==> src/rtl/pump_lead_lag_scheduler_pkg.sv <==
// Shared definitions for the pump lead/lag scheduler: FSM state codes, lead-pump
// codes, timer width and a saturating timer increment.
package pump_lead_lag_scheduler_pkg;

  localparam int unsigned TMR_W = 16;
  typedef logic [TMR_W-1:0] tmr_t;

  typedef enum logic [1:0] {
    StIdle  = 2'd0,
    StLead  = 2'd1,
    StBoth  = 2'd2,
    StFault = 2'd3
  } sched_state_e;

  localparam logic LEAD_P1 = 1'b0;
  localparam logic LEAD_P2 = 1'b1;

  function automatic tmr_t tmr_inc(tmr_t t);
    return (&t) ? t : t + 1'b1;
  endfunction

endpackage

==> src/rtl/pump_lead_lag_scheduler_if.sv <==
// Level-in / pump-out bundle of the scheduler.
//   master: level source / supervisor side (drives level, enable, fault_clr)
//   slave : scheduler side (drives pump commands and status)
interface pump_lead_lag_scheduler_if;
  logic [7:0] water_lvl;
  logic       enable;
  logic       fault_clr;
  logic       pump1;
  logic       pump2;
  logic       lead_sel;
  logic [1:0] state;
  logic       alarm;
  logic [7:0] cycle_cnt;

  modport master (
    output water_lvl, enable, fault_clr,
    input  pump1, pump2, lead_sel, state, alarm, cycle_cnt
  );

  modport slave (
    input  water_lvl, enable, fault_clr,
    output pump1, pump2, lead_sel, state, alarm, cycle_cnt
  );
endinterface

==> src/rtl/tick_prescaler.sv <==
// Free-running divider producing a one-cycle tick every DIV clocks.
//   CLK100MHZ  : clock
//   CPU_RESETN : asynchronous active-low reset
//   tick       : high for one cycle when the counter wraps at DIV-1
module tick_prescaler #(
  parameter int unsigned DIV = 100000
) (
  input  logic CLK100MHZ,
  input  logic CPU_RESETN,
  output logic tick
);
  localparam int unsigned CntW = (DIV > 1) ? $clog2(DIV) : 1;
  localparam logic [CntW-1:0] CntMax = CntW'(DIV - 1);

  logic [CntW-1:0] cnt_q, cnt_d;

  always_comb begin
    tick  = (cnt_q == CntMax);
    cnt_d = tick ? '0 : cnt_q + 1'b1;
  end

  always_ff @(posedge CLK100MHZ or negedge CPU_RESETN) begin
    if (!CPU_RESETN) cnt_q <= '0;
    else             cnt_q <= cnt_d;
  end
endmodule

==> src/rtl/pump_lead_lag_scheduler.sv <==
// Lead/lag pump scheduler. On each decision tick the water level is sampled and
// the FSM decides which pumps run; lead role alternates after every completed fill
// cycle and after a fault clear. Enforces minimum run/off times and a stall fault.
//   CLK100MHZ  : clock
//   CPU_RESETN : asynchronous active-low reset
//   bus        : level/enable/fault_clr in; pump1/pump2/lead_sel/state/alarm/cycle_cnt out
module pump_lead_lag_scheduler
  import pump_lead_lag_scheduler_pkg::*;
#(
  parameter int unsigned TICK_DIV    = 100000,
  parameter logic [7:0]  START_LVL   = 8'd64,
  parameter logic [7:0]  ASSIST_LVL  = 8'd32,
  parameter logic [7:0]  STOP_LVL    = 8'd192,
  parameter tmr_t        MIN_RUN     = 16'd500,
  parameter tmr_t        MIN_OFF     = 16'd200,
  parameter tmr_t        STALL_TICKS = 16'd2000
) (
  input  logic                       CLK100MHZ,
  input  logic                       CPU_RESETN,
  pump_lead_lag_scheduler_if.slave   bus
);
  logic tick;

  tick_prescaler #(.DIV(TICK_DIV)) u_tick (
    .CLK100MHZ  (CLK100MHZ),
    .CPU_RESETN (CPU_RESETN),
    .tick       (tick)
  );

  sched_state_e state_q, state_d;
  tmr_t         off_q, off_d, run_q, run_d, stall_q, stall_d, stall_nx;
  logic [7:0]   lvl_q, lvl_d, ref_q, ref_d, cyc_q, cyc_d;
  logic         lead_q, lead_d;
  logic         pump1_q, pump1_d, pump2_q, pump2_d, alarm_q, alarm_d;

  always_comb begin
    // The freshly sampled level drives the decision on the same tick.
    lvl_d    = tick ? bus.water_lvl : lvl_q;
    state_d  = state_q;
    off_d    = off_q;
    run_d    = run_q;
    stall_d  = stall_q;
    ref_d    = ref_q;
    lead_d   = lead_q;
    cyc_d    = cyc_q;
    stall_nx = (lvl_d > ref_q) ? '0 : tmr_inc(stall_q);

    if (tick) begin
      unique case (state_q)
        StIdle: begin
          off_d = tmr_inc(off_q);
          if (bus.enable && lvl_d <= START_LVL && off_q >= MIN_OFF) begin
            state_d = StLead;
            run_d   = '0;
            stall_d = '0;
            ref_d   = lvl_d;
          end
        end
        StLead, StBoth: begin
          if (!bus.enable) begin
            state_d = StIdle;
            off_d   = '0;
          end else begin
            stall_d = stall_nx;
            if (lvl_d > ref_q) ref_d = lvl_d;
            run_d = tmr_inc(run_q);
            if (stall_nx >= STALL_TICKS) begin
              state_d = StFault;
            end else if (lvl_d >= STOP_LVL && run_q >= MIN_RUN) begin
              state_d = StIdle;
              lead_d  = ~lead_q;
              cyc_d   = (&cyc_q) ? cyc_q : cyc_q + 8'd1;
              off_d   = '0;
            end else if (state_q == StLead && lvl_d <= ASSIST_LVL) begin
              state_d = StBoth;
            end else if (state_q == StBoth && lvl_d > START_LVL) begin
              state_d = StLead;
            end
          end
        end
        StFault: begin
          // Demote the pump that was lead when the stall happened.
          if (bus.fault_clr) begin
            state_d = StIdle;
            off_d   = '0;
            lead_d  = ~lead_q;
          end
        end
        default: ;
      endcase
    end

    pump1_d = (state_d == StLead && lead_d == LEAD_P1) || state_d == StBoth;
    pump2_d = (state_d == StLead && lead_d == LEAD_P2) || state_d == StBoth;
    alarm_d = (state_d == StFault);
  end

  always_ff @(posedge CLK100MHZ or negedge CPU_RESETN) begin
    if (!CPU_RESETN) begin
      state_q <= StIdle;
      off_q   <= '0;
      run_q   <= '0;
      stall_q <= '0;
      lvl_q   <= '0;
      ref_q   <= '0;
      lead_q  <= LEAD_P1;
      cyc_q   <= '0;
      pump1_q <= 1'b0;
      pump2_q <= 1'b0;
      alarm_q <= 1'b0;
    end else begin
      state_q <= state_d;
      off_q   <= off_d;
      run_q   <= run_d;
      stall_q <= stall_d;
      lvl_q   <= lvl_d;
      ref_q   <= ref_d;
      lead_q  <= lead_d;
      cyc_q   <= cyc_d;
      pump1_q <= pump1_d;
      pump2_q <= pump2_d;
      alarm_q <= alarm_d;
    end
  end

  assign bus.pump1     = pump1_q;
  assign bus.pump2     = pump2_q;
  assign bus.lead_sel  = lead_q;
  assign bus.state     = state_q;
  assign bus.alarm     = alarm_q;
  assign bus.cycle_cnt = cyc_q;
endmodule

==> src/flat_wrapper.sv <==
// flat-port wrapper written by rule: the top's interface ports become plain ports
module pump_lead_lag_scheduler_flat import pump_lead_lag_scheduler_pkg::*;
#(
  parameter int unsigned TICK_DIV    = 100000,
  parameter logic [7:0]  START_LVL   = 8'd64,
  parameter logic [7:0]  ASSIST_LVL  = 8'd32,
  parameter logic [7:0]  STOP_LVL    = 8'd192,
  parameter tmr_t        MIN_RUN     = 16'd500,
  parameter tmr_t        MIN_OFF     = 16'd200,
  parameter tmr_t        STALL_TICKS = 16'd2000
)
  (CLK100MHZ, CPU_RESETN, bus_water_lvl, bus_enable, bus_fault_clr, bus_pump1, bus_pump2, bus_lead_sel, bus_state, bus_alarm, bus_cycle_cnt);
  pump_lead_lag_scheduler_if bus_i ();
  input  logic CLK100MHZ;
  input  logic CPU_RESETN;
  input wire logic [$bits(bus_i.water_lvl)-1:0] bus_water_lvl;
  input wire logic [$bits(bus_i.enable)-1:0] bus_enable;
  input wire logic [$bits(bus_i.fault_clr)-1:0] bus_fault_clr;
  output wire logic [$bits(bus_i.pump1)-1:0] bus_pump1;
  output wire logic [$bits(bus_i.pump2)-1:0] bus_pump2;
  output wire logic [$bits(bus_i.lead_sel)-1:0] bus_lead_sel;
  output wire logic [$bits(bus_i.state)-1:0] bus_state;
  output wire logic [$bits(bus_i.alarm)-1:0] bus_alarm;
  output wire logic [$bits(bus_i.cycle_cnt)-1:0] bus_cycle_cnt;
  assign bus_i.water_lvl = bus_water_lvl;
  assign bus_i.enable = bus_enable;
  assign bus_i.fault_clr = bus_fault_clr;
  assign bus_pump1 = bus_i.pump1;
  assign bus_pump2 = bus_i.pump2;
  assign bus_lead_sel = bus_i.lead_sel;
  assign bus_state = bus_i.state;
  assign bus_alarm = bus_i.alarm;
  assign bus_cycle_cnt = bus_i.cycle_cnt;
  pump_lead_lag_scheduler #(.TICK_DIV(TICK_DIV), .START_LVL(START_LVL), .ASSIST_LVL(ASSIST_LVL), .STOP_LVL(STOP_LVL), .MIN_RUN(MIN_RUN), .MIN_OFF(MIN_OFF), .STALL_TICKS(STALL_TICKS)) u_core (.CLK100MHZ(CLK100MHZ), .CPU_RESETN(CPU_RESETN), .bus(bus_i));
endmodule
==> config.mk <==
export PLATFORM = asap7
export DESIGN_NAME = pump_lead_lag_scheduler_flat
export DESIGN_NICKNAME = d
export VERILOG_FILES = /design/src/rtl/pump_lead_lag_scheduler_pkg.sv /design/src/rtl/pump_lead_lag_scheduler_if.sv /design/src/rtl/tick_prescaler.sv /design/src/rtl/pump_lead_lag_scheduler.sv /design/src/flat_wrapper.sv
export SDC_FILE = /design/constraint.sdc
export NUM_CORES = 1
export LEC_CHECK = 0
export ABC_AREA = 1
export BUFFER_PORTS_ARGS = -buffer_cell BUFx2_ASAP7_75t_R
export CORE_MARGIN = 1
export CORE_UTILIZATION = 40
export CORNER = BC
export DETAILED_ROUTE_END_ITERATION = 6
export HOLD_SLACK_MARGIN = 2.0
export MAX_ROUTING_LAYER = M5
export PLACE_DENSITY = 0.57
export SYNTH_ARGS = -nofsm -noshare
export SYNTH_HDL_FRONTEND = slang
export SYNTH_HIERARCHICAL = 1
export SYNTH_MINIMUM_KEEP_SIZE = 0
export SYNTH_SLANG_ARGS = --single-unit
==> constraint.sdc <==
# times in ps, capacitances in fF
create_clock -name CLK100MHZ -period 520 [get_ports CLK100MHZ]
set_clock_uncertainty 15 [all_clocks]
set_input_delay 104 -clock CLK100MHZ [delete_from_list [all_inputs] [get_ports CLK100MHZ]]
set_output_delay 104 -clock CLK100MHZ [all_outputs]
set_load 0.5 [all_outputs]
==> asap7_excerpts/config.mk <==
# From asap7/config.mk (excerpt)
# A value set with ?= is a default, which the design's own settings replace.
export DONT_USE_CELLS          = *x1p*_ASAP7* *xp*_ASAP7*
export DONT_USE_CELLS          += SDF* ICG*
export PLACE_DENSITY ?= 0.60
export MIN_ROUTING_LAYER       ?= M2
export MIN_CLK_ROUTING_LAYER   ?= M4
export MAX_ROUTING_LAYER       ?= M7
==> asap7_excerpts/tech.lef <==
# From asap7/lef/asap7_tech_1x_201209.lef (excerpt)
LAYER M2
  TYPE ROUTING ;
  DIRECTION HORIZONTAL ;
  WIDTH 0.018 ;
  PITCH 0.045 0.036 ;
END M2
LAYER M3
  TYPE ROUTING ;
  DIRECTION VERTICAL ;
  PITCH 0.036 ;
  WIDTH 0.018 ;
END M3
LAYER M4
  TYPE ROUTING ;
  DIRECTION HORIZONTAL ;
  PITCH 0.048 ;
  WIDTH 0.024 ;
END M4
LAYER M5
  TYPE ROUTING ;
  DIRECTION VERTICAL ;
  PITCH 0.048 ;
  WIDTH 0.024 ;
END M5
LAYER M6
  TYPE ROUTING ;
  DIRECTION HORIZONTAL ;
  PITCH 0.064 ;
  WIDTH 0.032 ;
END M6
LAYER M7
  TYPE ROUTING ;
  DIRECTION VERTICAL ;
  PITCH 0.064 ;
  WIDTH 0.032 ;
  TYPE ROUTING ;
  DIRECTION VERTICAL ;
END M7
# From asap7/lef/asap7sc7p5t_28_R_1x_220121a.lef (excerpt)
SITE asap7sc7p5t
  CLASS CORE ;
  SIZE 0.054 BY 0.270 ;
END asap7sc7p5t
==> asap7_excerpts/setRC.tcl <==
# From asap7/setRC.tcl (excerpt)
# Resistance in kohm and capacitance in fF, per um of wire. Final timing uses extracted values instead.
set_layer_rc -layer M2 -resistance 4.62311E-02 -capacitance 1.84542E-01
set_layer_rc -layer M3 -resistance 3.63251E-02 -capacitance 1.53955E-01
set_layer_rc -layer M4 -resistance 2.03083E-02 -capacitance 1.89434E-01
set_layer_rc -layer M5 -resistance 1.93005E-02 -capacitance 1.71593E-01
set_layer_rc -layer M6 -resistance 1.18619E-02 -capacitance 1.76146E-01
set_layer_rc -layer M7 -resistance 1.25311E-02 -capacitance 1.47030E-01
set_wire_rc -signal -resistance 3.23151E-02 -capacitance 1.73323E-01
set_wire_rc -clock -resistance 5.13971E-02 -capacitance 1.44549E-01
==> asap7_excerpts/cells.lib <==
/* An excerpt, not the whole library; the values are those that the flow read. It holds, for a
   selection of cell families, the type with the most instances after synthesis (run 1). Some cells
   of the worst setup path after synthesis (run 1) are included. Some of that path's arcs have their
   delay table, with only the index points near the path's slews and loads. The other tables are
   samples, cut to their first index points. Units and nominal conditions, the same in each file,
   are given once. Everything else is left out. */
/* asap7/lib/NLDM/asap7sc7p5t_INVBUF_RVT_FF_nldm_220122.lib.gz */
library (asap7sc7p5t_INVBUF_RVT_FF_nldm_211120) {
  delay_model : table_lookup;
  capacitive_load_unit (1,ff);
  leakage_power_unit : "1pW";
  time_unit : "1ps";
  voltage_unit : "1V";
  nom_temperature : 0;
  nom_voltage : 0.77;
  operating_conditions (PVT_0P77V_0C) {
    process : 1;
    temperature : 0;
    voltage : 0.77;
  }
  cell (INVx1_ASAP7_75t_R) {
    area : 0.04374;
    leakage_power () {
      value : 32.6162;
    }
    pin (Y) {
      direction : output;
      function : "!A";
    }
    pin (A) {
      direction : input;
      capacitance : 0.683716;
      rise_capacitance : 0.683678;
      fall_capacitance : 0.683716;
    }
  }
}
/* asap7/lib/NLDM/asap7sc7p5t_OA_RVT_FF_nldm_211120.lib.gz */
library (asap7sc7p5t_OA_RVT_FF_nldm_211120) {
  lu_table_template (delay_template_7x7_x1) {
    variable_1 : input_net_transition;
    variable_2 : total_output_net_capacitance;
  }
  cell (OAI21x1_ASAP7_75t_R) {
    area : 0.11664;
    pin (Y) {
      direction : output;
      function : "(!A1 * !A2) + (!B)";
      timing () {
        related_pin : "A2";
        timing_sense : negative_unate;
        timing_type : combinational;
        cell_rise (delay_template_7x7_x1) {
          index_1 ("10, 20");
          index_2 ("0.72, 1.44, 2.88");
          values ( \
            "8.79694, 10.7015, 14.4116", \
            "10.6223, 12.7978, 16.8088" \
          );
        }
      }
    }
    pin (A1) {
      direction : input;
      capacitance : 1.23921;
      rise_capacitance : 1.23921;
      fall_capacitance : 1.22492;
    }
    pin (A2) {
      direction : input;
      capacitance : 1.07892;
      rise_capacitance : 1.07761;
      fall_capacitance : 1.07892;
    }
    pin (B) {
      direction : input;
      capacitance : 1.37889;
      rise_capacitance : 1.37827;
      fall_capacitance : 1.37889;
    }
  }
}
/* asap7/lib/NLDM/asap7sc7p5t_SIMPLE_RVT_FF_nldm_211120.lib.gz */
library (asap7sc7p5t_SIMPLE_RVT_FF_nldm_250407) {
  lu_table_template (delay_template_7x7) {
    variable_1 : input_net_transition;
    variable_2 : total_output_net_capacitance;
  }
  power_lut_template (power_template_7x7) {
    variable_1 : input_transition_time;
    variable_2 : total_output_net_capacitance;
  }
  cell (NAND2x1_ASAP7_75t_R) {
    area : 0.08748;
    cell_leakage_power : 73.0228;
    leakage_power () {
      value : 73.0228;
    }
    pin (Y) {
      direction : output;
      function : "(!A) + (!B)";
      timing () {
        related_pin : "A";
        timing_sense : negative_unate;
        timing_type : combinational;
        cell_rise (delay_template_7x7) {
          index_1 ("10, 20, 40");
          index_2 ("0.72, 1.44, 2.88");
          values ( \
            "9.39398, 11.4082, 15.3268", \
            "12.2943, 14.6909, 18.764", \
            "16.4925, 19.5726, 24.8797" \
          );
        }
      }
    }
    pin (A) {
      direction : input;
      capacitance : 1.07898;
      rise_capacitance : 1.07898;
      fall_capacitance : 1.04531;
    }
    pin (B) {
      direction : input;
      capacitance : 1.08055;
      rise_capacitance : 1.07894;
      fall_capacitance : 1.08055;
    }
  }
  cell (NOR2x1_ASAP7_75t_R) {
    area : 0.08748;
    cell_leakage_power : 45.8729;
    leakage_power () {
      value : 45.8729;
    }
    pin (Y) {
      direction : output;
      function : "(!A * !B)";
      internal_power () {
        related_pin : "B";
        rise_power (power_template_7x7) {
          index_1 ("5, 10");
          index_2 ("0.72, 1.44, 2.88");
          values ( \
            "0.582777, 0.596245, 0.607077", \
            "0.567803, 0.578972, 0.593691" \
          );
        }
      }
    }
    pin (A) {
      direction : input;
      capacitance : 1.08944;
      rise_capacitance : 1.05275;
      fall_capacitance : 1.08944;
    }
    pin (B) {
      direction : input;
      capacitance : 1.10419;
      rise_capacitance : 1.10419;
      fall_capacitance : 1.10223;
    }
  }
  cell (OR2x6_ASAP7_75t_R) {
    area : 0.17496;
    pin (Y) {
      direction : output;
      function : "(A) + (B)";
      timing () {
        related_pin : "B";
        timing_sense : positive_unate;
        timing_type : combinational;
        cell_rise (delay_template_7x7) {
          index_1 ("10, 20, 40");
          index_2 ("2.88, 5.76");
          values ( \
            "16.9818, 18.8689", \
            "20.0821, 21.959", \
            "24.8918, 26.8262" \
          );
        }
      }
    }
    pin (A) {
      direction : input;
      capacitance : 1.11296;
      rise_capacitance : 1.11296;
      fall_capacitance : 1.11205;
    }
    pin (B) {
      direction : input;
      capacitance : 1.10821;
      rise_capacitance : 1.08337;
      fall_capacitance : 1.10821;
    }
  }
}
/* asap7/lib/NLDM/asap7sc7p5t_SEQ_RVT_FF_nldm_220123.lib */
library (asap7sc7p5t_SEQ_RVT_FF_nldm_220123) {
  lu_table_template (delay_template_7x7) {
    variable_1 : input_net_transition;
    variable_2 : total_output_net_capacitance;
  }
  cell (DFFASRHQNx1_ASAP7_75t_R) {
    area : 0.37908;
    pin (QN) {
      direction : output;
      function : "IQN";
      timing () {
        related_pin : "CLK";
        timing_sense : non_unate;
        timing_type : rising_edge;
        cell_fall (delay_template_7x7) {
          index_1 ("5, 10");
          index_2 ("2.88, 5.76");
          values ( \
            "46.7566, 56.3899", \
            "48.2945, 57.9249" \
          );
        }
      }
    }
    pin (CLK) {
      direction : input;
      capacitance : 0.503152;
      rise_capacitance : 0.503152;
      fall_capacitance : 0.502958;
    }
    pin (D) {
      direction : input;
      capacitance : 0.623429;
      rise_capacitance : 0.623429;
      fall_capacitance : 0.620511;
    }
    pin (RESETN) {
      direction : input;
      capacitance : 0.802909;
      rise_capacitance : 0.802909;
      fall_capacitance : 0.800303;
    }
    pin (SETN) {
      direction : input;
      capacitance : 1.16446;
      rise_capacitance : 1.16211;
      fall_capacitance : 1.16446;
    }
    ff (IQN,IQNN) {
      clear : "!SETN";
      clocked_on : "CLK";
      next_state : "!D";
      preset : "!RESETN";
    }
  }
}
; Word-level counts from Yosys, hierarchy flattened
; Index checks and enable logic that the tools add are counted.
[classes]
add_sub_neg = 5
order_cmp = 8
n_eq_ne = 15
mux = 35
n_bitwise = 4
reduce_logical = 21
[op_table]
columns = operator, count
row1 = two-way mux 16 bit, 11
row2 = case mux 16 bit (2 select lines), 2
row3 = adder 16 x 1 -> 16 bit (second input constant), 3
row4 = case mux 16 bit (3 select lines), 1
row5 = AND reduction 16 bit, 3
row6 = two-way mux 8 bit, 4
row7 = adder 17 x 1 -> 17 bit (second input constant), 1
row8 = == test 17 bit (second input constant), 1
row9 = two-way mux 17 bit, 1
row10 = greater-or-equal comparator 16 x 11 -> 1 bit (second input constant), 1
row11 = greater-or-equal comparator 16 x 8 -> 1 bit (second input constant), 1
row12 = greater-or-equal comparator 16 x 9 -> 1 bit (second input constant), 1
row13 = two-way mux 2 bit, 8
row14 = case mux 8 bit (2 select lines), 1
row15 = AND reduction 5 bit, 3
row16 = adder 8 x 1 -> 8 bit (second input constant), 1
row17 = == test 2 bit (second input constant), 4
row18 = greater-or-equal comparator 8 bit (second input constant), 1
row19 = > comparator 8 x 7 -> 1 bit (second input constant), 1
row20 = > comparator 8 bit, 1
row21 = <= comparator 8 x 6 -> 1 bit (second input constant), 1
row22 = <= comparator 8 x 7 -> 1 bit (second input constant), 1
row23 = inequality test 2 bit (second input constant), 4
row24 = AND reduction 8 bit, 1
row25 = 15 further kinds, 31
[word_totals]
reg_bits = 95
inputBits = 12
output_inout_bits = 14
wordCells = 100

; Logic depth before layout (Yosys ltp)
; Gate-level depths: netlist (run 1).
[depth]
depth_word = 14
ltp_mapped = 23
depth_no_buf = 20

; Modules after synthesis
; The synthesis (run 1) kept the hierarchy.
[by_module_without_submodules]
columns = mod, n_inst, cells_each, area_per_inst_um2, seq_area_each_um2
row1 = pump_lead_lag_scheduler, 1, 667, 85.920, 29.568
row2 = tick_prescaler, 1, 120, 17.306, 6.444

; Worst setup path after synthesis (run 1)
; Ideal clock, no wire load.
[synth_path]
path_kind = register to register
startpoint = register u_core.u_tick.cnt_q[7]
endpoint = register u_core.off_q[12]
setup_time_ps = 15.1
arrival_ps = 374.5
t_required_ps = 489.9
setup_slack_ps = 115.4
stages_incl_launch_ff = 21
path_buffers = 3
synth_period_minus_slack_ps = 404.6
cell_sequence = DFFASRHQNx1 INVx1 AND3x1 AND3x1 AND2x2 BUFx12f BUFx12f OR2x6 NAND3x1 NAND2x1 INVx1 NAND3x1 NOR2x1 OAI21x1 OAI21x1 AOI21x1 OAI21x1 NAND2x2 BUFx12f OAI21x1 OAI21x1
[synth_via]
elab_chain_len = 7
word_cells_on_any_way = 10
classes_between = order compare (3) / eq/ne (3) / mux (2) / reduce/logical (2)
[synth_lines]
columns = element, line
row1 = "start, declared", tick_prescaler.sv:15  ; logic [CntW-1:0] cnt_q, cnt_d;
row2 = "start signal, assigned", tick_prescaler.sv:24  ; else cnt_q <= cnt_d;
row3 = == test 17 bit (*), tick_prescaler.sv:18  ; tick = (cnt_q == CntMax);
row4 = net u_core.tick, pump_lead_lag_scheduler.sv:22  ; logic tick;
row5 = two-way mux 8 bit, pump_lead_lag_scheduler.sv:38  ; lvl_d = tick ? bus.water_lvl : lvl_q;
row6 = > comparator 8 bit, pump_lead_lag_scheduler.sv:46  ; stall_nx = (lvl_d > ref_q) ? '0 : tmr_inc(stall_q);
row7 = two-way mux 16 bit, pump_lead_lag_scheduler.sv:46
row8 = greater-or-equal comparator 16 x 11 -> 1 bit, pump_lead_lag_scheduler.sv:67  ; if (stall_nx >= STALL_TICKS) begin
row9 = inequality test 3 bit (no line), --
row10 = AND reduction 5 bit (no line) (*), --
row11 = "end signal, assigned", pump_lead_lag_scheduler.sv:101  ; off_q <= '0;
row12 = "end signal, assigned", pump_lead_lag_scheduler.sv:113  ; off_q <= off_d;
row13 = "end, declared", pump_lead_lag_scheduler.sv:31  ; tmr_t off_q, off_d, run_q, run_d, stall_q, stall_d, stall_nx;
; Mark *: on every way through the listed nets, which the timed path passes. The rest lies on a longest branch.
; A chain may end at the register's enable or synchronous reset.

; Final worst setup path (run 1)
[layout_path]
startpoint = register u_core.u_tick.cnt_q[7]
endpoint = register u_core.off_q[6]
; The elaborated chain is that of the path after synthesis.

; The excerpt's cells in the synthesized netlist (run 1)
[synth_cells_by_type]
columns = lib_cell, count, total_area_um2
row1 = NOR2x1, 123, 10.760
row2 = INVx1, 113, 4.943
row3 = NAND2x1, 100, 8.748
row4 = DFFASRHQNx1, 95, 36.013
row5 = OAI21x1, 65, 7.582
row6 = OR2x6, 1, 0.175
row7 = types not in the excerpt (33), 290, 35.007
row8 = total, 787, 103.226

; Slew, load and delay along the worst setup path after synthesis (run 1)
; Ideal clock, no wire load.
[synth_path_start]
path_kind = register to register
launch_clk_at_ps = 0.0
[synth_arcs]
columns = lib_cell, pins, edge_in_out, input_slew_ps, fanout, load_cap_fF, arc_delay_ps, t_out_ps
row1 = DFFASRHQNx1, CLK -> QN, rise -> fall, 0.0, 4, 5.08, 52.6, 52.6
row2 = INVx1, A -> Y, fall -> rise, 37.3, 3, 2.81, 20.4, 73.0
row3 = AND3x1, A -> Y, rise -> rise, 25.5, 1, 0.65, 20.5, 93.6
row4 = AND3x1, A -> Y, rise -> rise, 9.1, 3, 2.74, 23.7, 117.2
row5 = AND2x2, A -> Y, rise -> rise, 20.7, 1, 2.60, 19.5, 136.8
row6 = BUFx12f, A -> Y, rise -> rise, 12.0, 8, 12.98, 16.1, 152.8
row7 = BUFx12f, A -> Y, rise -> rise, 11.3, 10, 13.22, 16.0, 168.8
row8 = OR2x6, B -> Y, rise -> rise, 11.4, 4, 4.22, 18.3, 187.1
row9 = NAND3x1, A -> Y, rise -> fall, 9.0, 3, 2.72, 10.6, 197.6
row10 = NAND2x1, A -> Y, fall -> rise, 18.4, 2, 1.99, 15.7, 213.3
row11 = INVx1, A -> Y, rise -> fall, 19.0, 1, 1.28, 9.4, 222.7
row12 = NAND3x1, C -> Y, fall -> rise, 11.1, 2, 2.21, 17.1, 239.8
row13 = NOR2x1, B -> Y, rise -> fall, 23.4, 1, 1.08, 10.6, 250.4
row14 = OAI21x1, A2 -> Y, fall -> rise, 11.6, 2, 2.79, 14.6, 264.9
row15 = OAI21x1, B -> Y, rise -> fall, 22.4, 2, 2.29, 14.2, 279.2
row16 = AOI21x1, A1 -> Y, fall -> rise, 17.9, 3, 3.23, 16.6, 295.8
row17 = OAI21x1, A2 -> Y, rise -> fall, 25.0, 2, 4.95, 18.5, 314.3
row18 = NAND2x2, B -> Y, fall -> rise, 29.0, 7, 9.07, 24.8, 339.0
row19 = BUFx12f, A -> Y, rise -> rise, 36.5, 10, 10.78, 20.3, 359.3
row20 = OAI21x1, A2 -> Y, rise -> fall, 10.7, 1, 1.38, 8.6, 367.9
row21 = OAI21x1, B -> Y, fall -> rise, 16.5, 1, 0.62, 6.7, 374.5
[synth_path_end]
arrival_ps = 374.5
t_required_ps = 489.9
setup_slack_ps = 115.4

==> results of run 1 <==
## sequential cells by signal, summed over array words and instances (netlist names)
name / flops
u_core/bus.pump2: 1
u_core/stall_q: 16
u_core/lvl_q: 8
u_core/bus.lead_sel: 1
u_core/run_q: 16
u_core/bus.state: 2
u_core/off_q: 16
u_core/ref_q: 8
u_core/bus.cycle_cnt: 8
u_core/bus.pump1: 1
u_core/u_tick/cnt_q: 17
u_core/bus.alarm: 1
## worst max-delay path: cells and delay by family, from the launching register on
kind / cells / cell delay [ps]
and+or+nand+nor: 9 / 205
AOI/OAI and AO/OA: 6 / 91
buffers and inverters: 3 / 71
DFF: 1 / 60
## stage by stage
step	power (uW)	utilization [%]
after floorplan	203.8	-
after global placement	213.4	43.22
after detailed placement	213.3	43.22
after CTS	376.0	44.03
after global routing	386.0	44.03
final	372.4	44.03
## routing by layer
metal  routed length, um  vias to the layer above  global-route usage [%]
M3                   853                      132                   13.53
M5                    17                        0                   1.220
M6                     0                        0                       -
M4                    71                       14                   1.337
M2                   730                     3578                   15.94
M7                     0                        -                       -
M1                     -                     2601                       -
## power groups by stage
stage	Combinational (uW)	Clock [uW]	Sequential (uW)
5_1_grt	23.2	177	186
4_1_cts	21.5	169	186
3_3_place_gp	21.5	0	192
2_1_floorplan	12.0	0	192
3_5_place_dp	21.5	0	192
6_report	21.4	165	186
## final timing paths
check | depth (start not counted) | end | from
max | 18 | u_core/off_q[6] | u_core/u_tick/cnt_q[7]
min | 0 | u_core/u_tick/cnt_q[0] | u_core/u_tick/cnt_q[0]
max reg2reg | 18 | u_core/off_q[6] | u_core/u_tick/cnt_q[7]
min reg2reg | 0 | u_core/u_tick/cnt_q[0] | u_core/u_tick/cnt_q[0]
max in group asynchronous | 2 | u_core/stall_q[9] | CPU_RESETN
min in group asynchronous | 1 | u_core/bus.cycle_cnt[0] | CPU_RESETN
## Yosys cell counts (2+ instances only)
library cell               n  share of area, %
NOR2x1_ASAP7_75t_R       123                10
INVx1_ASAP7_75t_R        113               4.8
NAND2x1_ASAP7_75t_R      100               8.5
DFFASRHQNx1_ASAP7_75t_R   95                35
OAI21x1_ASAP7_75t_R       65               7.3
AOI21x1_ASAP7_75t_R       39               4.4
AO21x1_ASAP7_75t_R        38               3.2
XOR2x2_ASAP7_75t_R        34               5.3
AND3x1_ASAP7_75t_R        24               2.0
AND2x2_ASAP7_75t_R        21               1.8
NOR2x2_ASAP7_75t_R        21               3.0
NAND2x2_ASAP7_75t_R       13               1.8
BUFx2_ASAP7_75t_R         10              0.71
OAI22x1_ASAP7_75t_R        9               1.3
XNOR2x2_ASAP7_75t_R        9               1.4
NAND3x1_ASAP7_75t_R        8               1.2
NOR3x1_ASAP7_75t_R         7               1.1
OA21x2_ASAP7_75t_R         7              0.69
AND4x1_ASAP7_75t_R         6              0.59
INVx2_ASAP7_75t_R          6              0.34
BUFx12f_ASAP7_75t_R        4               1.0
BUFx6f_ASAP7_75t_R         4              0.56
OR4x1_ASAP7_75t_R          4              0.40
AND2x4_ASAP7_75t_R         3              0.42
BUFx3_ASAP7_75t_R          3              0.25
OR5x1_ASAP7_75t_R          3              0.34
AO22x1_ASAP7_75t_R         2              0.25
AOI211x1_ASAP7_75t_R       2              0.34
BUFx4f_ASAP7_75t_R         2              0.23
OR2x2_ASAP7_75t_R          2              0.17
TIEHIx1_ASAP7_75t_R        2             0.085
## cell type report
cell class / instances / share of cell area, %
Sequential cell: 95 / 32.01
Tap cell: 118 / 3.059
Tie cell: 95 / 3.694
Multi-Input combinational cell: 546 / 52.27
Inverter: 121 / 4.860
Timing Repair Buffer: 32 / 2.268
Clock inverter: 7 / 1.024
Clock buffer: 9 / 0.8165
## kinds of logic after synthesis
| kind of cell | count (synthesis) | share of synthesized area, % |
|---|---|---|
| DFF | 95 | 34.89 |
| buffers and inverters | 144 | 8.065 |
| other | 2 | 0.08475 |
| and+or+nand+nor | 339 | 32.42 |
| xor gates and xnor gates | 43 | 6.681 |
| AOI/OAI and AO/OA | 164 | 17.87 |
## cells in the final DEF, fill, tap and decap left out, types with 2 or more instances in the layout
cell type	count
INVx2_ASAP7_75t_R	6
BUFx2_ASAP7_75t_R	25
INVx5_ASAP7_75t_R	4
NAND2x2_ASAP7_75t_R	13
INVx1_ASAP7_75t_R	113
AND4x1_ASAP7_75t_R	6
DFFASRHQNx1_ASAP7_75t_R	95
INVx4_ASAP7_75t_R	2
XOR2x2_ASAP7_75t_R	34
NAND2x1_ASAP7_75t_R	100
OR2x2_ASAP7_75t_R	2
AO21x1_ASAP7_75t_R	38
NOR2x2_ASAP7_75t_R	21
BUFx4_ASAP7_75t_R	9
BUFx6f_ASAP7_75t_R	2
OAI22x1_ASAP7_75t_R	9
BUFx3_ASAP7_75t_R	5
AND3x1_ASAP7_75t_R	24
NAND3x1_ASAP7_75t_R	8
OR4x1_ASAP7_75t_R	4
AOI211x1_ASAP7_75t_R	2
AOI21x1_ASAP7_75t_R	39
NOR3x1_ASAP7_75t_R	7
XNOR2x2_ASAP7_75t_R	9
OR5x1_ASAP7_75t_R	3
NOR2x1_ASAP7_75t_R	123
AO22x1_ASAP7_75t_R	2
AND2x2_ASAP7_75t_R	21
TIEHIx1_ASAP7_75t_R	95
OA21x2_ASAP7_75t_R	7
OAI21x1_ASAP7_75t_R	65
AND2x4_ASAP7_75t_R	3
==> run summary, run 1 <==
Setup violations remaining at the end of the flow were counted as 0. For the worst setup path, the data required time is 540 ps. The number of design-rule violations left by the first detailed-router iteration was 115; the power density over the cells was 3310 nW/um^2. STA classifies the critical path endpoint as a register.

After floorplanning, the core was sized to cover 255.5 um^2. The tree is rooted in a BUFx4_ASAP7_75t_R. The final count of hold timing violations was 0. The flow ran to the end, and the final reports show no timing, DRC or antenna violations. The logs give 0 ps for the total negative setup slack and 2851 um for the first-pass GRT wire length. The run gives 112.5 um^2 as the final design instance area without fill. Measured against its own limit, the worst slew margin works out to 53.26%. The number of global-route vias before repair is 5984.

Post-CTS repair changed the size of 0 cells. The logs give 0 for the post-detailed-route DRC marker count and 5.8% for the relative contribution of combinational cells to total power. The tools report the total leakage power as 0.06380 uW. The setup check on the worst reg-to-reg path leaves a slack of 43 ps. For this run, the top clock speed supported by timing is 2096 MHz. At the pin with the least slew margin, the transition time is 149.6 ps. The number of rows created at floorplan was 59. Dividing the detail-routed wire length by the instance count gives 1.635 um. Total count of max-transition violations in the final report: 0. The smallest hold slack is 23.90 ps, and the area enclosed by the die boundary is 326.3 um^2. The tools report the number of instances in the synthesized netlist as 787.

For this run, the number of Yosys warnings is 34. The total number of vias is 6325, and the layout overhead on the synthesized area is 8.983%. After synthesis, flip-flops and latches occupy 34.89% of the total area.

The critical path is of the register to register type. Once layout is complete, the cells apart from fillers number 1023. Traced cell by cell, the critical path runs through INVx1 -> AND3x1 -> AND3x1 -> AND2x2 -> BUFx3 -> OR2x6 -> NAND3x1 -> NAND2x1 -> INVx1 -> NAND3x1 -> NOR2x1 -> OAI21x1 -> OAI21x1 -> AOI21x1 -> OAI21x1 -> NAND2x2 -> OAI21x1 -> OAI21x1. Setup repair after global routing left no endpoint under its margin. Timing analysis after detailed placement gives a worst setup slack of 55.11 ps. The run gives 49.9% as the share of power burned in registers. The worst setup path is launched from a register. The starting density of the core came out at 40.40%. The pin count of the biggest net entering global routing is 69, and the minimum clock period after layout is 477.2 ps. Max-cap violations in this run came to 0. For the number of H-tree levels, the log shows 3. Of all nets on the critical path, the largest fanout is 19. At the worst endpoint, the arrival time is 498 ps.

Averaged over all synthesized cells, the footprint is 0.1312 um^2. Among all flip-flop cells after synthesis, the most frequent one is DFFASRHQNx1_ASAP7_75t_R. Cell type with the highest occurrence count on the critical path: OAI21x1_ASAP7_75t_R. The die extent in x was 18.06 um; the CTS clock-pin slew for the worst setup and hold paths was 23 ps. The largest individual stage delay along the critical path comes from the cell DFFASRHQNx1_ASAP7_75t_R.

For this block, the routed nets add up to 1673 um of wire. For the number of antenna diodes, the log shows 0. The run gives 0 as the number of buffers inserted for hold repair after clock tree synthesis. In this run switching power makes up 34.75% of total power. For the filler cell count in the final layout, the log shows 1389. The number of vias per cell after detailed routing works out to 6.183. In this run the count of I/O pins placed on the die edge is 26.

The net count of the finished layout is 912. On the worst path, the slowest cell contributes a delay of 60 ps. The number of port buffers was 25. TritonCTS built the clock tree. The proportion of layout cells with a drive suffix above 1 is 18.67%. The count of unique library cells instantiated by Yosys is 39, and the number of detailed-route iterations in the first pass is 3.

The worst supply voltage drop on vdd was 1.341 mV. The number of buffers added for setup after CTS is 0, and the number of flip-flops and latches in the synthesized netlist is 95. The tree built by TritonCTS fans out to 95 sinks. The final weighted congestion in routability-driven placement was 0.5862.

Including well taps, the total number of placed cells is 1007. The number of buffers created by CTS came out at 9. In this run the cell area of the synthesized design comes to 103.2 um^2.

The kind of path behind the tightest hold check is register to register. The worst-skew pair later-pin latency was 51 ps. In the global route stage, overall resource usage came out at 8.574%. The vertical die dimension was 18.06 um; the total congestion overflow after global routing was 0.

In this run the deepest clock path goes through 2 buffers. Once detailed placement completed, the half-perimeter wirelength came to 1232 um. The clock network accounts for 44.4% of the total power. The post-detailed-route count of antenna-violating nets was 0. The internal portion of the total power is 242.9 uW.

The worst path meets setup with 42.81 ps of slack. In the final layout, the multi-input gates occupy 58.80 um^2. Dividing the final minimum period by the clock period gives 91.77%.

The area taken by flip-flops and latches is 36.01 um^2. Summing all placed instances gives a cell area of 110.4 um^2. The power dissipated by switching net loads came out at 129.4 uW. Of all flip-flops after synthesis, the portion carrying an async set or reset was 100.0%.
(Power assumes the default switching activity.)
==> run 2, diff against run 1 <==
RECOVER_POWER = 50   (was not set)
==> run 2 against run 1 <==
Maximum frequency is essentially flat. Setup slack gained 0.061 ps. Core utilization shrank 0.097 points. Final area shrank 0.22%. Wire length is the same. Critical path type unchanged. Largest power group unchanged. Largest cell class unchanged. First-iteration DRC count is the same. Clock power is essentially flat.
==> run summary, run 2 (synthesis results as in run 1) <==
The run finished with clean final reports. Measured along the x axis, the die boundary spans 18.06 um. Setup slack on the critical path of the routed design comes to 42.87 ps. TritonCTS built the clock tree.

The CTS clock-pin slew for the worst setup and hold paths is 23 ps, and the total number of vias is 6322. The net switching share of the total power is 34.74%, and the power dissipated by switching net loads is 129.4 uW. The worst setup path is of the register to register kind. Summed over all layers, the routed wires come to 1673 um. For the count of endpoints failing setup in the final report, the log shows 0. TritonCTS created 9 clock buffers. The post-detailed-route count of antenna-violating nets was 0. The commonest non-fill, non-tap cell in the layout is NOR2x1_ASAP7_75t_R. The count of cells in the finished layout, fillers not included, comes to 1023. From synthesis to final layout, the design area changed by 8.743%. Kind of start point of the critical path: a register. After detailed routing, the number of remaining DRC violations is 0. The internal portion of the total power is 243.0 uW. Entering global routing, the biggest net connects 69 pins. The clock tree buffer depth is 2, and the number of maximum-capacitance violations is 0. The filler cell count in the final layout came out at 1391. The worst pin sits at a relative slew slack of 18.48%. The total I/O pin count is 26.

The initial utilization of the core area, before any placement, comes to 40.40%. The overall global routing resource usage is 8.574%. Setup repair after global routing left no endpoint under its margin. After the first detailed-routing iteration, the DRC count stood at 115.

The HPWL reported at the end of detailed placement is 1232 um. The minimum clock period after layout was 477.1 ps; the maximum fanout along the worst path was 19. In the final layout, the share of cells above drive strength 1 is 18.34%. Number of rows created at floorplan: 59. Combinational logic is responsible for 5.7% of the overall power. 0 antenna diodes ended up in the layout. Worst-skew pair later-pin latency: 51 ps. The floorplan step defined a die boundary enclosing 326.3 um^2.

The register with the most flip-flops in the layout has 17 of them. The total negative setup slack was 0 ps. In the routed layout, each cell is associated on average with a via count of 6.180.

For this design, the CTS-stage hold fixing added 0 buffers. The share of the clock period used by the worst path after layout is 91.76%, and the critical path data required time is 540 ps. Based on the critical path, the design can be clocked at up to 2096 MHz.

The area taken by flip-flops and latches was 36.01 um^2; the total count of max-transition violations in the final report was 0. The first global-routing pass estimated 2851 um of wire. The path class of the tightest hold or removal check is register to register.

The number of gates resized after CTS was 0. Summed over all cells, the static leakage comes to 0.06360 uW. The worst setup path startpoint is u_core/u_tick/cnt_q[7].

Cells fill 43.94% of the core in the end. Including well taps, the total number of placed cells is 1007. The placement-stage worst setup slack was 55.11 ps; the worst supply voltage drop on vdd was 1.341 mV. For the pin with the worst max-slew slack, the measured transition is 260.9 ps.

The clock root buffer is BUFx4_ASAP7_75t_R. The vertical die dimension came out at 18.06 um. The total congestion overflow after global routing is 0. For this run, the detailed router's first-pass iteration total came to 3.

In this run the standard cell core region covers 255.5 um^2. The power density over the cells was 3318 nW/um^2. The register with the highest flop count was u_core/u_tick/cnt_q. The share of total power dissipated in sequential elements is 49.9%.

In this run the post-CTS setup repair buffer count came out at 0. The worst flop-to-flop path startpoint is u_core/u_tick/cnt_q[7]. In this run the most critical hold path is launched from u_core/u_tick/cnt_q[0]. The logs give 20.99 ps for the smallest hold slack and 0 for the final count of hold timing violations. The logs give 58.63 um^2 for the multi-input combinational cell area and 3 for the number of H-tree levels. The tools report the arrival time at the worst endpoint as 498 ps. Number of global-route vias before repair: 5984.

Type of element capturing the critical path: a register. The tree built by TritonCTS fans out to 95 sinks. The clock network accounts for 44.4% of the total power. Buffers placed on the I/O ports in this run total 25. The routed length per placed instance was 1.635 um.

Leaving out fill and tap cells, the most frequent cells in the layout are NOR2x1_ASAP7_75t_R, INVx1_ASAP7_75t_R, NAND2x1_ASAP7_75t_R, DFFASRHQNx1_ASAP7_75t_R, TIEHIx1_ASAP7_75t_R. Routability-driven placement finished with a final weighted congestion of 0.5862. For this run, the post-layout net count is 912.
[run 2: final timing paths]
path / to / slack [ps] / cells past startpoint
setup / recovery: u_core/off_q[6] / 43 / 18
max in group asynchronous: u_core/stall_q[9] / 289 / 2
setup reg to reg: u_core/off_q[6] / 43 / 18
min in group asynchronous: u_core/bus.cycle_cnt[0] / 44 / 1
hold reg to reg: u_core/u_tick/cnt_q[0] / 21 / 0
hold / removal: u_core/u_tick/cnt_q[0] / 21 / 0
[run 2: area by class of cell]
class,instances,area share [%]
clock buffer,9,0.8183
clock inverter,7,1.026
sequential,95,32.08
timing repair buffer,32,2.208
inverter,121,4.871
tie,95,3.702
multi-input combinational,546,52.23
tap,118,3.065
[run 2: through the flow]
stage	total power, uW	cell area [um^2]
floorplan	203.8	107.3
global route	386.1	112.3
global placement	213.4	110.4
CTS	376.0	112.5
detailed placement	213.3	110.4
finish	372.4	112.3
[run 2: power by group through the flow]
stage / combinational [uW] / sequential [uW] / clock, uW
after global placement: 21.5 / 192 / 0
after floorplan: 12.0 / 192 / 0
after CTS: 21.5 / 186 / 169
final: 21.1 / 186 / 165
after global routing: 22.9 / 186 / 177
after detailed placement: 21.5 / 192 / 0
[run 2: per-layer routing]
metal / GRT usage [%] / wire [um] / part of all wire (%) / vias up
M4: 1.337 / 71 / 4.2 / 14
M1: - / - / - / 2601
M6: - / 0 / 0 / 0
M3: 13.53 / 853 / 51 / 134
M7: - / 0 / 0 / -
M2: 15.94 / 731 / 44 / 3573
M5: 1.220 / 17 / 1.0 / 0
[run 2: critical path, stage by stage (launching register included)]
cell and delay [ps]:
DFFASRHQNx1_ASAP7_75t_R 60, INVx1_ASAP7_75t_R 23, AND3x1_ASAP7_75t_R 22, AND3x1_ASAP7_75t_R 25, AND2x2_ASAP7_75t_R 31, BUFx3_ASAP7_75t_R 38, OR2x6_ASAP7_75t_R 29, NAND3x1_ASAP7_75t_R 12
NAND2x1_ASAP7_75t_R 17, INVx1_ASAP7_75t_R 10, NAND3x1_ASAP7_75t_R 18, NOR2x1_ASAP7_75t_R 11, OAI21x1_ASAP7_75t_R 15, OAI21x1_ASAP7_75t_R 15, AOI21x1_ASAP7_75t_R 18, OAI21x1_ASAP7_75t_R 19
NAND2x2_ASAP7_75t_R 41, OAI21x1_ASAP7_75t_R 15, OAI21x1_ASAP7_75t_R 9
==> run 3, diff against run 2 <==
CORE_UTILIZATION = 55   (was 40)
PLACE_DENSITY = 0.78   (was 0.57)
==> run 3 against run 2 <==
Sequential share of layout area is 0.17 points higher. Global-route usage up 2.0 points. Final area shrank 0.53%. Power up 5.9%. Clock-buffer cell count up 3. Non-clock buffer count did not move. Highest routed layer unchanged. Critical path depth did not move. Via count rose by 0.63%.
==> run summary, run 3 (synthesis results as in run 1) <==
The flow ran to the end, and the final reports show no timing, DRC or antenna violations. After the last flow step, the layout net total stands at 912. In this run the worst path has a maximum fanout of 18. The total I/O pin count was 26; the power density over the cells was 3533 nW/um^2.

The clock tree synthesis step divided the H-tree into 3 levels. The run gives 1.767 mV as the worst supply voltage drop on vdd. The clock reaches the later pin of the worst-skew pair after 50 ps. The final critical path takes up 88.53% of the cycle. The pin count of the biggest net entering global routing was 69. The number of detailed-route iterations in the first pass is 2, and the relative contribution of combinational cells to total power is 5.4%.

Of the total power, registers draw 47.1%. For the achievable clock frequency, the log shows 2172 MHz. The post-detailed-route DRC marker count is 0, and the tightest slew margin relative to the limit is 28.07%.

The tree is rooted in a BUFx4_ASAP7_75t_R. The power dissipated by switching net loads was 119.0 uW. The register with the highest flop count is u_core/u_tick/cnt_q.

The worst setup path category was register to register. The run gives 0 as the total count of max-transition violations in the final report. The core region is 184.4 um^2. The CTS clock-pin slew for the worst setup and hold paths is 21 ps, and the routed length per placed instance is 1.545 um. The path class of the tightest hold or removal check is register to register. On the critical path, the stage with the largest delay is an instance of DFFASRHQNx1_ASAP7_75t_R. The initial utilization of the core area, before any placement, comes to 55.97%. The critical path goes through INVx1 -> AND3x1 -> AND3x1 -> AND2x2 -> BUFx3 -> AND2x2 -> OAI21x1 -> NAND2x1 -> NOR2x1 -> NAND3x1 -> NOR2x1 -> OAI21x1 -> OAI21x1 -> AOI21x1 -> OAI21x1 -> NAND2x2 -> OAI21x1 -> OAI21x1. The count of endpoints failing setup in the final report is 0, and the flip-flop count of the largest register, all copies and words added is 17. Global routing consumed, over all layers together, 10.59% of the routing resources. The number of vias per cell after detailed routing was 6.330. The smallest hold slack was 20.74 ps.

The run gives 2700 um as the first-pass GRT wire length. Input and output buffers added on the ports amount to 25. Vertical die dimension: 15.70 um. Wires add up to 1553 um. STA classifies the critical path startpoint as a register. Counting I/O delays and the setup requirement, the final critical path takes 460.4 ps. Commonest non-fill, non-tap cell in the layout: NOR2x1_ASAP7_75t_R.

The total negative setup slack came out at 0 ps. Setup repair after global routing left no endpoint under its margin. The run gives 6042 as the number of global-route vias before repair. The tools report the placement-stage worst setup slack as 66.29 ps. TritonCTS built the clock tree. Across the run, the number of max-cap violations was 0.

The number of buffers created by CTS was 9; the number of buffers inserted for hold repair after clock tree synthesis was 0. The final count of hold timing violations came out at 0. The wire-length estimate of the detail-placed layout is 1171 um. Global routing finished with a remaining overflow of 0.

The die is 15.70 um wide. The net switching share of the total power is 30.16%, and the number of buffer and inverter stages on the critical path is 2. The cell that appears most often on the critical path is OAI21x1_ASAP7_75t_R. At the worst endpoint, the arrival time is 481 ps. Across all setup checks in the final design, the least slack found is 59.64 ps.

In this run the core area contains 50 standard-cell rows. The layout overhead on the synthesized area is 8.165%, and the filler cell count in the final layout is 1016. For this run, the slowest stage of the critical path takes 59 ps.

The number of gates resized after CTS was 0. The cell class contributing the biggest share of worst-path delay is simple AND/OR/NAND/NOR gates. Once detail routing completed, the nets flagged for antenna violations numbered 0.

In the layout the commonest cells are NOR2x1_ASAP7_75t_R, INVx1_ASAP7_75t_R, NAND2x1_ASAP7_75t_R, DFFASRHQNx1_ASAP7_75t_R, TIEHIx1_ASAP7_75t_R. The tools report the number of design-rule violations left by the first detailed-router iteration as 103. Per report_power, the clock group accounts for 47.5% of the total. The tools report the type of element capturing the critical path as a register. The logs give 95 for the number of sinks handled by clock tree synthesis and 540 ps for the critical path data required time. Of the cells placed in the final design, the portion with a size suffix greater than 1 is 18.34%. In this run the static leakage power is 0.06399 uW. The total number of vias is 6362.

The clock passes through at most 2 buffers. The congestion estimate from routability-driven global placement came to 0.6332. The number of antenna diodes is 0, and the area enclosed by the die boundary is 246.5 um^2.

For the number of buffers added for setup after CTS, the log shows 0. At the pin with the least slew margin, the transition time is 230.2 ps. Cell internal power was estimated by the tool at 275.4 uW.
[run 3: worst register-to-register path, stage delays in order, from the launching register on]
cell	delay, ps
DFFASRHQNx1_ASAP7_75t_R	59
INVx1_ASAP7_75t_R	22
AND3x1_ASAP7_75t_R	21
AND3x1_ASAP7_75t_R	25
AND2x2_ASAP7_75t_R	33
BUFx3_ASAP7_75t_R	42
AND2x2_ASAP7_75t_R	28
OAI21x1_ASAP7_75t_R	11
NAND2x1_ASAP7_75t_R	14
NOR2x1_ASAP7_75t_R	15
NAND3x1_ASAP7_75t_R	17
NOR2x1_ASAP7_75t_R	11
OAI21x1_ASAP7_75t_R	16
OAI21x1_ASAP7_75t_R	15
AOI21x1_ASAP7_75t_R	17
OAI21x1_ASAP7_75t_R	19
NAND2x2_ASAP7_75t_R	40
OAI21x1_ASAP7_75t_R	17
OAI21x1_ASAP7_75t_R	9
[run 3: cell type report]
class | count | area, um^2 | share of cell area (%)
multi-input combinational | 546 | 58.63 | 52.51
inverter | 121 | 5.468 | 4.897
timing repair buffer | 32 | 2.479 | 2.220
clock buffer | 12 | 1.618 | 1.449
clock inverter | 4 | 0.3791 | 0.3395
tie | 95 | 4.155 | 3.722
tap | 100 | 2.916 | 2.612
sequential | 95 | 36.01 | 32.25
[run 3: power by group through the flow]
stage	logic (uW)	clock network (uW)	registers [uW]
2_1_floorplan	12.0	0	192
3_3_place_gp	21.2	0	192
3_5_place_dp	21.3	0	192
4_1_cts	21.3	189	186
5_1_grt	22.9	196	186
6_report	21.2	187	186
[run 3: path summary, 6_finish.rpt]
path / startpoint / endpoint / slack, ps / cells after the start
max: u_core/u_tick/cnt_q[7] / u_core/off_q[3] / 60 / 18
min: u_core/u_tick/cnt_q[0] / u_core/u_tick/cnt_q[0] / 21 / 0
max reg2reg: u_core/u_tick/cnt_q[7] / u_core/off_q[3] / 60 / 18
min reg2reg: u_core/u_tick/cnt_q[0] / u_core/u_tick/cnt_q[0] / 21 / 0
max in group asynchronous: CPU_RESETN / u_core/u_tick/cnt_q[16] / 301 / 2
min in group asynchronous: CPU_RESETN / u_core/bus.cycle_cnt[2] / 47 / 1
[run 3: through the flow]
step                      area [um^2]  instances  utilization (%)  total power, uW
after floorplan                 107.3        880                -            203.8
after global placement          109.9        989            59.59            213.1
after detailed placement        109.9        989            59.59            213.1
after CTS                       111.9       1005            60.67            396.0
after global routing            111.7       1005            60.54            405.2
final                           111.7       1005            60.54            394.5
[run 3: routing by layer]
metal	up-vias	track usage [%]	wire length [um]
M3	205	16.98	798
M4	15	1.251	90
M2	3541	19.50	644
M5	0	1.750	20
M6	0	-	0
M7	-	-	0
M1	2601	-	-
